<file path="src/rtl/branch_resolve_unit_if.sv">
// Decode/fetch-side bundle for branch_resolve_unit: instruction, flags, jump LUT write port, PC and status.
// TakenCount is present only when BRANCH_COUNT_EN is defined.
interface branch_resolve_unit_if #(
    parameter int PC_W   = 10,
    parameter int LUT_AW = 4
);
    logic              Start;
    logic              Valid;
    logic              BrEn;
    logic [2:0]        Cond;
    logic [LUT_AW-1:0] TgtIdx;
    logic              Carry;
    logic              LessThan;
    logic              Zero;
    logic              AddFlag;
    logic              HaltReq;
    logic              LutWe;
    logic [LUT_AW-1:0] LutAddr;
    logic [PC_W-1:0]   LutData;
    logic [PC_W-1:0]   PC;
    logic              Taken;
    logic              Flush;
    logic              Running;
    logic              Done;
`ifdef BRANCH_COUNT_EN
    logic [15:0]       TakenCount;
`endif

    modport slave (
        input  Start, Valid, BrEn, Cond, TgtIdx,
        input  Carry, LessThan, Zero, AddFlag, HaltReq,
        input  LutWe, LutAddr, LutData,
`ifdef BRANCH_COUNT_EN
        output TakenCount,
`endif
        output PC, Taken, Flush, Running, Done
    );

    modport master (
        output Start, Valid, BrEn, Cond, TgtIdx,
        output Carry, LessThan, Zero, AddFlag, HaltReq,
        output LutWe, LutAddr, LutData,
`ifdef BRANCH_COUNT_EN
        input  TakenCount,
`endif
        input  PC, Taken, Flush, Running, Done
    );
endinterface

</file>
<file path="src/rtl/branch_resolve_unit.sv">
// Branch resolution and PC ownership: evaluates branch conditions on live flags, jumps through a writable LUT,
// and inserts one FLUSH bubble after each taken branch. Optional taken counter under BRANCH_COUNT_EN.
module branch_resolve_unit #(
    parameter int PC_W     = 10,
    parameter int LUT_AW   = 4,
    parameter int START_PC = 0
) (
    input  logic                  Clk,
    input  logic                  Reset,
    branch_resolve_unit_if.slave  bus
);
    localparam int              LUT_N      = 1 << LUT_AW;
    localparam logic [PC_W-1:0] START_PC_V = PC_W'(START_PC);
    localparam logic [PC_W-1:0] PC_ONE     = PC_W'(1);

    typedef enum logic [1:0] {S_IDLE, S_RUN, S_FLUSH, S_HALT} state_t;

    state_t          state_q, state_d;
    logic [PC_W-1:0] pc_q, pc_d;
    logic            taken_q, taken_d;
    logic            start_acc;
    logic [PC_W-1:0] lut_q [LUT_N];

    function automatic logic cond_met_f(input logic [2:0] c, input logic cy, input logic lt,
                                        input logic z, input logic af);
        logic r;
        case (c)
            3'd0:    r = 1'b1;
            3'd1:    r = z;
            3'd2:    r = ~z;
            3'd3:    r = lt;
            3'd4:    r = ~lt;
            3'd5:    r = cy;
            3'd6:    r = ~cy;
            default: r = af;
        endcase
        return r;
    endfunction

    always_comb begin
        state_d   = state_q;
        pc_d      = pc_q;
        taken_d   = 1'b0;
        start_acc = 1'b0;
        case (state_q)
            S_IDLE, S_HALT: begin
                if (bus.Start) begin
                    state_d   = S_RUN;
                    pc_d      = START_PC_V;
                    start_acc = 1'b1;
                end
            end
            S_RUN: begin
                if (bus.Valid) begin
                    // Halt has priority over any branch decoded in the same cycle.
                    if (bus.HaltReq) begin
                        state_d = S_HALT;
                    end else if (bus.BrEn && cond_met_f(bus.Cond, bus.Carry, bus.LessThan,
                                                        bus.Zero, bus.AddFlag)) begin
                        pc_d    = lut_q[bus.TgtIdx];
                        taken_d = 1'b1;
                        state_d = S_FLUSH;
                    end else begin
                        pc_d = pc_q + PC_ONE;
                    end
                end
            end
            S_FLUSH: state_d = S_RUN;
            default: state_d = S_IDLE;
        endcase
    end

    always_ff @(posedge Clk or negedge Reset) begin
        if (!Reset) begin
            state_q <= S_IDLE;
            pc_q    <= '0;
            taken_q <= 1'b0;
        end else begin
            state_q <= state_d;
            pc_q    <= pc_d;
            taken_q <= taken_d;
        end
    end

    // Branch read above sees the pre-write entry when the same index is written this cycle.
    always_ff @(posedge Clk or negedge Reset) begin
        if (!Reset) begin
            for (int i = 0; i < LUT_N; i++) lut_q[i] <= '0;
        end else if (bus.LutWe) begin
            lut_q[bus.LutAddr] <= bus.LutData;
        end
    end

`ifdef BRANCH_COUNT_EN
    logic [15:0] cnt_q, cnt_d;

    always_comb begin
        cnt_d = cnt_q;
        if (start_acc) begin
            cnt_d = '0;
        end else if (taken_d && (cnt_q != 16'hFFFF)) begin
            cnt_d = cnt_q + 16'd1;
        end
    end

    always_ff @(posedge Clk or negedge Reset) begin
        if (!Reset) cnt_q <= '0;
        else        cnt_q <= cnt_d;
    end

    assign bus.TakenCount = cnt_q;
`else
    logic unused_start_acc;
    assign unused_start_acc = start_acc;
`endif

    assign bus.PC      = pc_q;
    assign bus.Taken   = taken_q;
    assign bus.Flush   = (state_q == S_FLUSH);
    assign bus.Running = (state_q == S_RUN) || (state_q == S_FLUSH);
    assign bus.Done    = (state_q == S_HALT);
endmodule

</file>
<file path="src/flat_wrapper.sv">
// flat-port wrapper written by rule: the top's interface ports become plain ports
module branch_resolve_unit_flat 
#(
    parameter int PC_W     = 10,
    parameter int LUT_AW   = 4,
    parameter int START_PC = 0
)
  (Clk, Reset, bus_Start, bus_Valid, bus_BrEn, bus_Cond, bus_TgtIdx, bus_Carry, bus_LessThan, bus_Zero, bus_AddFlag, bus_HaltReq, bus_LutWe, bus_LutAddr, bus_LutData, bus_PC, bus_Taken, bus_Flush, bus_Running, bus_Done);
  branch_resolve_unit_if #(.PC_W(PC_W), .LUT_AW(LUT_AW)) bus_i ();
  input  logic Clk;
  input  logic Reset;
  input wire logic [$bits(bus_i.Start)-1:0] bus_Start;
  input wire logic [$bits(bus_i.Valid)-1:0] bus_Valid;
  input wire logic [$bits(bus_i.BrEn)-1:0] bus_BrEn;
  input wire logic [$bits(bus_i.Cond)-1:0] bus_Cond;
  input wire logic [$bits(bus_i.TgtIdx)-1:0] bus_TgtIdx;
  input wire logic [$bits(bus_i.Carry)-1:0] bus_Carry;
  input wire logic [$bits(bus_i.LessThan)-1:0] bus_LessThan;
  input wire logic [$bits(bus_i.Zero)-1:0] bus_Zero;
  input wire logic [$bits(bus_i.AddFlag)-1:0] bus_AddFlag;
  input wire logic [$bits(bus_i.HaltReq)-1:0] bus_HaltReq;
  input wire logic [$bits(bus_i.LutWe)-1:0] bus_LutWe;
  input wire logic [$bits(bus_i.LutAddr)-1:0] bus_LutAddr;
  input wire logic [$bits(bus_i.LutData)-1:0] bus_LutData;
  output wire logic [$bits(bus_i.PC)-1:0] bus_PC;
  output wire logic [$bits(bus_i.Taken)-1:0] bus_Taken;
  output wire logic [$bits(bus_i.Flush)-1:0] bus_Flush;
  output wire logic [$bits(bus_i.Running)-1:0] bus_Running;
  output wire logic [$bits(bus_i.Done)-1:0] bus_Done;
  assign bus_i.Start = bus_Start;
  assign bus_i.Valid = bus_Valid;
  assign bus_i.BrEn = bus_BrEn;
  assign bus_i.Cond = bus_Cond;
  assign bus_i.TgtIdx = bus_TgtIdx;
  assign bus_i.Carry = bus_Carry;
  assign bus_i.LessThan = bus_LessThan;
  assign bus_i.Zero = bus_Zero;
  assign bus_i.AddFlag = bus_AddFlag;
  assign bus_i.HaltReq = bus_HaltReq;
  assign bus_i.LutWe = bus_LutWe;
  assign bus_i.LutAddr = bus_LutAddr;
  assign bus_i.LutData = bus_LutData;
  assign bus_PC = bus_i.PC;
  assign bus_Taken = bus_i.Taken;
  assign bus_Flush = bus_i.Flush;
  assign bus_Running = bus_i.Running;
  assign bus_Done = bus_i.Done;
  branch_resolve_unit #(.PC_W(PC_W), .LUT_AW(LUT_AW), .START_PC(START_PC)) u_core (.Clk(Clk), .Reset(Reset), .bus(bus_i));
endmodule
</file>
<file path="config.mk">
export PLATFORM = ihp-sg13g2
export DESIGN_NAME = branch_resolve_unit_flat
export DESIGN_NICKNAME = d
export VERILOG_FILES = /design/src/rtl/branch_resolve_unit_if.sv /design/src/rtl/branch_resolve_unit.sv /design/src/flat_wrapper.sv
export SDC_FILE = /design/constraint.sdc
export NUM_CORES = 1
export LEC_CHECK = 0
export ABC_AREA = 1
export ABC_CLOCK_PERIOD_IN_PS = 1300
export BUFFER_PORTS_ARGS = -buffer_cell sg13g2_buf_2
export CAP_MARGIN = 15
export CORE_MARGIN = 24
export CORE_UTILIZATION = 55
export DETAILED_ROUTE_END_ITERATION = 7
export PLACE_DENSITY = 0.76
export SLEW_MARGIN = 20
export SYNTH_ARGS = -nofsm -noshare
export SYNTH_HDL_FRONTEND = slang
export SYNTH_SLANG_ARGS = --single-unit
</file>
<file path="constraint.sdc">
create_clock -name Clk -period 1.3 [get_ports Clk]
set_input_delay 0.065 -clock Clk [delete_from_list [all_inputs] [get_ports Clk]]
set_output_delay 0.065 -clock Clk [all_outputs]
set_load 0.02 [all_outputs]
</file>
==> results of run 1 <==
[registers in the layout (all words and copies together), names as in the netlist]
name and cells:
u_core.state_q 2, u_core.bus.Taken 1, u_core.bus.PC 10, u_core.lut_q 160
[tightest hold or removal path, delay by kind of cell]
kind	cells	cell delay, ns
AND/OR/NAND/NOR	3	0.13
buffers and inverters	2	0.17
AO/OA/AOI/OAI	1	0.04
[cell usage after synthesis]
| master | instances |
|---|---|
| a21oi_1 | 73 |
| a22oi_1 | 1 |
| and3_1 | 1 |
| buf_1 | 55 |
| buf_2 | 19 |
| dfrbpq_1 | 173 |
| inv_1 | 88 |
| inv_2 | 4 |
| mux2_1 | 1 |
| nand2_1 | 193 |
| nand2_2 | 5 |
| nand2b_1 | 56 |
| nand3_1 | 104 |
| nand3b_1 | 1 |
| nand4_1 | 1 |
| nor2_1 | 22 |
| nor2b_1 | 4 |
| nor3_1 | 4 |
| nor3_2 | 2 |
| o21ai_1 | 211 |
| xnor2_1 | 4 |
[worst paths after layout]
check,start,endpoint,slack [ns],cells after the start
setup / recovery,u_core.bus.PC[1]$_DFFE_PN0P_,u_core.bus.PC[9]$_DFFE_PN0P_,0.08,10
hold / removal,bus_LutAddr[2],u_core.lut_q[98]$_DFFE_PN0P_,0.08,6
setup reg to reg,u_core.bus.PC[1]$_DFFE_PN0P_,u_core.bus.PC[9]$_DFFE_PN0P_,0.08,10
hold reg to reg,u_core.lut_q[113]$_DFFE_PN0P_,u_core.lut_q[113]$_DFFE_PN0P_,0.29,2
max in group asynchronous,Reset,u_core.lut_q[137]$_DFFE_PN0P_,0.53,5
min in group asynchronous,Reset,u_core.lut_q[28]$_DFFE_PN0P_,0.35,3
[cell families after synthesis]
family,after synthesis
flip-flops,173
XOR/XNOR,4
AND/OR/NAND/NOR,393
multiplexers,1
buffers and inverters,166
AO/OA/AOI/OAI,285
[routing by layer]
layer   up-vias  global-route usage (%)  part of all wire, %
Metal4       14                  0.0193                  4.1
Metal3      234                    14.2                   44
Metal5        -                       0                 0.26
Metal1     3906                       -                    -
Metal2     3547                    22.8                   52
[through the flow]
step                      util (%)  cell area [um^2]  total power [mW]  instances  hold slack, ns
after floorplan                  -             15400              10.3       1022           0.146
after global placement        61.0             16600              10.9       1142           0.230
after detailed placement      61.0             16600              11.0       1142           0.236
after CTS                     67.8             18400              16.5       1220          0.0492
after global routing          67.8             18400              17.0       1222          0.0718
final                         67.8             18400              16.5       1222          0.0822
[repair_timing]
action	in CTS	in global routing
hold buffers	16	0
hold endpoints to repair	33	0
setup buffers	0	2
resized for setup	0	3
endpoints found under the setup margin	0	4
[final cells by class]
class                      instances  area [um^2]
clock buffer                      49         1500
clock inverter                    13         70.8
fill                            1270         8730
inverter                          92          508
multi-input combinational        683         5880
sequential                       173         8480
timing repair buffer             212         1980
[power breakdown]
part | internal [mW] | switching, mW | total [mW]
Sequential | 8.70 | 0.400 | 9.10
Combinational | 0.844 | 1.12 | 1.96
Clock | 3.68 | 1.73 | 5.41
==> metrics.csv, run 1 <==
metric,value,unit
Crit Path Class,reg -> reg,
CP max-delay cell,dfrbpq_2,
RSZ-0062 raised after global routing,yes,
wire per inst,25.3,um
failing checks,fanout limit,
Hold Path Class,in -> reg,
Global Route Usage Sum,9.02,%
# IOs,46,
CORE AREA,27200,um^2
wl on Metal2,15900,um
register bit total from synthesis,173,
port buffer count,45,
max-fanout violation count,1,
post-synthesis xor/xnor area fraction,0.376,%
CP cell instances,nand2_2 -> nor3_2 -> nand3_1 -> nor3_2 -> nand2_2 -> nand2_2 -> nand3_1 -> nand2_1 -> nand2_2 -> nand2_2,
max incr delay on CP,0.21,ns
"Avg Cell Area, Syn",15.1,um^2
initial antenna violation count,0,
pre-CTS WS,0.0654,ns
Nets,1243,
Synth cell types,21,
number of max-cap violations,0,
cell mode on critical path,nand2_2,
CP Max Fanout,4,
period utilization,93.6,%
Area growth syn-to-layout,19.4,%
DP HPWL,22800,um
die area,46400,um^2
WL final,30900,um
"CTS clk-pin slew, worst paths",0.03,ns
worst skew pair latency,0.37,ns
Simple-Gate Fraction of Synth Area,20.8,%
Worst-Margin Slew,0.410,ns
Yosys Warn Count,1,
Antenna Nets Post-Route,0,
tap cell count,0,
CTS tree,done,
antenna fix cells,0,
proportion of synthesized area in mux cells,0.118,%
grt ovf,0,
Vias,7701,
Syn Inst Count,1022,
Max VDD drop,11.5,mV
Num Clock Sinks,173,
standard-cell row count,43,
WP data arrival,1.47,ns
DRC Markers,0,
Post-Syn Nets,1054,
Final TNS setup,0,ns
cell taking the most area after synthesis,dfrbpq_1,
Pleak,680,nW
final hold vios,0,
critical path startpoint category,register,
largest family of logic cells by synthesized area,simple AND/OR/NAND/NOR gates,
DIE HEIGHT,215,um
Pwr per Cell Area,895,nW/um^2
Setup WS post-layout,0.0831,ns
skew final,0.00516,ns
DR WL Metal3,13600,um
initial DRC count,546,
sequential share of the synthesized area,54.9,%
CTS root buf,buf_8,
Crit. End Element,register,
endpoints failing setup,0,
number of buffers created by CTS,49,
Slew Limit Fails,0,
Initial Util,56.8,%
vias in the first global route,7633,
highest clock rate,822,MHz
Chip Width,215,um
clk buf depth,3,
share of layout cells above drive strength 1,12.3,%
gpl congestion,0.516,
CTS H-tree depth,5,
share of the synthesized area in the top cell type,54.9,%
relative max-transition margin,83.7,%
"top cells by area, synth","dfrbpq_1 55%, o21ai_1 12%, nand2_1 9.1%",
DRT Pass-1 Iters,5,
Vias/cell,6.30,
"most common cell after layout, fill and taps aside",o21ai_1,
Worst EP required,1.55,ns
Post-Syn Area,15400,um^2
fin crit period,1.22,ns
WL Metal4,1280,um
"delay-heaviest family, CP",simple AND/OR/NAND/NOR gates,
"commonest cells after routing, fill and taps aside","211 x o21ai_1, 192 x nand2_1, 171 x dfrbpq_1",
complex-gate fraction of the synthesized area,16.8,%
largest net degree at the start of global routing,17,
outcome,"complete, but fails checks",
first-pass GRT wire length,49000,um
CP bufs+invs,0,
No activity file was read; power rests on OpenSTA's default activity.
==> run 2: changes to the inputs <==
--- a/config.mk
+++ b/config.mk
@@ -13,6 +13,7 @@
 export CORE_UTILIZATION = 55
 export DETAILED_ROUTE_END_ITERATION = 7
 export PLACE_DENSITY = 0.76
+export RECOVER_POWER = 100
 export SLEW_MARGIN = 20
 export SYNTH_ARGS = -nofsm -noshare
 export SYNTH_HDL_FRONTEND = slang
==> run 2 against run 1 <==
The flow still finishes with violations (fanout limit). Utilization decreased by 0.40 points. Register-to-register slack about the same. Sequential power about the same. Clock power about the same. Combinational power about the same.
==> metrics.csv, run 2 (synthesized netlist as in run 1, its figures left out) <==
metric,value,unit,change
outcome,"complete, but fails checks",,unchanged
failing checks,fanout limit,,unchanged
Initial Util,56.8,%,unchanged
Setup WS post-layout,0.0747,ns,was 0.0831 ns
number of max-cap violations,0,,unchanged
RSZ-0062 raised after global routing,yes,,unchanged
hold slack,0.113,ns,was 0.0822 ns
standard-cell row count,43,,unchanged
period utilization,94.3,%,was 93.6%
Pleak,681,nW,was 680 nW
critical path startpoint category,register,,unchanged
WP data arrival,1.48,ns,was 1.47 ns
Hold Crit Start,bus_LutAddr[1],,was bus_LutAddr[2]
pre-CTS WS,0.0654,ns,unchanged
relative max-transition margin,86.1,%,was 83.7%
port buffer count,45,,unchanged
DIE HEIGHT,215,um,unchanged
worst reg2reg path startpoint,u_core.bus.PC[1]$_DFFE_PN0P_,,unchanged
endpoints failing setup,0,,unchanged
gpl congestion,0.516,,unchanged
Power Total,16.5,mW,about the same
largest net degree at the start of global routing,17,,unchanged
Slew Limit Fails,0,,unchanged
# IOs,46,,unchanged
skew final,0.00540,ns,was 0.00516 ns
worst-case reg-to-reg path depth,10,,unchanged
tap cell count,0,,unchanged
hold depth,4,,was 6
Pwr per Cell Area,899,nW/um^2,was 895 nW/um^2
CP max-delay cell,dfrbpq_2,,unchanged
initial antenna violation count,0,,unchanged
Hold Path Class,in -> reg,,unchanged
Vias,7695,,was 7701
CP cell instances,nand2_2 -> nor3_2 -> nand3_1 -> nor3_2 -> nand2_2 -> nand2_2 -> nand3_1 -> nand2_1 -> nand2_2 -> nand2_2,,unchanged
DRT Pass-1 Iters,5,,unchanged
Fill cells,1293,,was 1270
number of buffers created by CTS,49,,unchanged
fin crit period,1.23,ns,was 1.22 ns
Worst-Margin Slew,0.350,ns,was 0.410 ns
largest reg by FF count,u_core.lut_q,,unchanged
max-fanout violation count,1,,unchanged
Nets,1243,,unchanged
Global Route Usage Sum,9.02,%,unchanged
CORE AREA,27200,um^2,unchanged
Antenna Nets Post-Route,0,,unchanged
final core occ,67.4,%,was 67.8%
max incr delay on CP,0.21,ns,about the same
highest clock rate,816,MHz,was 822 MHz
wire per inst,25.3,um,about the same
DRC Markers,0,,unchanged
"most common cell after layout, fill and taps aside",o21ai_1,,unchanged
share of layout cells above drive strength 1,9.57,%,was 12.3%
"CTS clk-pin slew, worst paths",0.03,ns,about the same
worst setup path startpoint,u_core.bus.PC[1]$_DFFE_PN0P_,,unchanged
"commonest cells after routing, fill and taps aside","211 x o21ai_1, 192 x nand2_1, 171 x dfrbpq_1",,unchanged
Crit Path Class,reg -> reg,,unchanged
DP HPWL,22800,um,unchanged
Largest register FFs,160,,unchanged
cell mode on critical path,nand2_2,,unchanged
CP Max Fanout,4,,unchanged
CTS root buf,buf_8,,unchanged
CTS tree,done,,unchanged
Storage cell area,8480,um^2,unchanged
first-pass GRT wire length,49000,um,unchanged
Multi-input gate area,5880,um^2,unchanged
grt ovf,0,,unchanged
Worst EP required,1.55,ns,about the same
initial DRC count,530,,was 546
CTS H-tree depth,5,,unchanged
vias in the first global route,7633,,unchanged
Crit. End Element,register,,unchanged
die area,46400,um^2,unchanged
antenna fix cells,0,,unchanged
Chip Width,215,um,unchanged
Num Clock Sinks,173,,unchanged
Vias/cell,6.30,,about the same
worst skew pair latency,0.37,ns,about the same
Area growth syn-to-layout,18.7,%,was 19.4%
WL final,30900,um,about the same
Max VDD drop,11.4,mV,was 11.5 mV
clk buf depth,3,,unchanged
Final TNS setup,0,ns,unchanged
final hold vios,0,,unchanged
[run 2: area by class of cell]
class | instances | share of cell area (%)
Timing Repair Buffer | 212 | 10.2
Clock inverter | 13 | 0.386
Sequential cell | 173 | 46.3
Inverter | 92 | 2.77
Multi-Input combinational cell | 683 | 32.1
Clock buffer | 49 | 8.22
[run 2: power by group]
group	internal, mW	switching [mW]	total [mW]
clock network	3.68	1.73	5.41
registers	8.70	0.399	9.10
logic	0.825	1.12	1.95
total	13.2	3.25	16.5
[run 2: metrics by stage]
stage | area (um^2) | instances
after floorplan | 15400 | 1022
after global placement | 16600 | 1142
after detailed placement | 16600 | 1142
after CTS | 18400 | 1220
after global routing | 18300 | 1222
final | 18300 | 1222
[run 2: worst max-delay path: cells and delay by family, from the launching register on]
kind,cells,cell delay [ns]
and+or+nand+nor,10,0.90
DFF,1,0.21
[run 2: layer usage]
metal	up-vias	global-route usage [%]	routed length, um
Metal1	3904	-	-
Metal2	3575	22.8	16000
Metal3	212	14.2	13700
Metal4	4	0.0193	1120
Metal5	-	0	6
[run 2: repair_timing]
action,CTS,global route
hold endpoints to repair,33,0
setup endpoints to repair,0,4
hold buffers,16,0
setup buffers,0,2
resized for setup,0,3
[run 2: path summary, 6_finish.rpt]
kind | end | slack (ns)
min in group asynchronous | u_core.lut_q[18]$_DFFE_PN0P_ | 0.47
max reg2reg | u_core.bus.PC[9]$_DFFE_PN0P_ | 0.07
max in group asynchronous | u_core.lut_q[122]$_DFFE_PN0P_ | 0.22
min | u_core.lut_q[62]$_DFFE_PN0P_ | 0.11
max | u_core.bus.PC[9]$_DFFE_PN0P_ | 0.07
min reg2reg | u_core.lut_q[115]$_DFFE_PN0P_ | 0.29
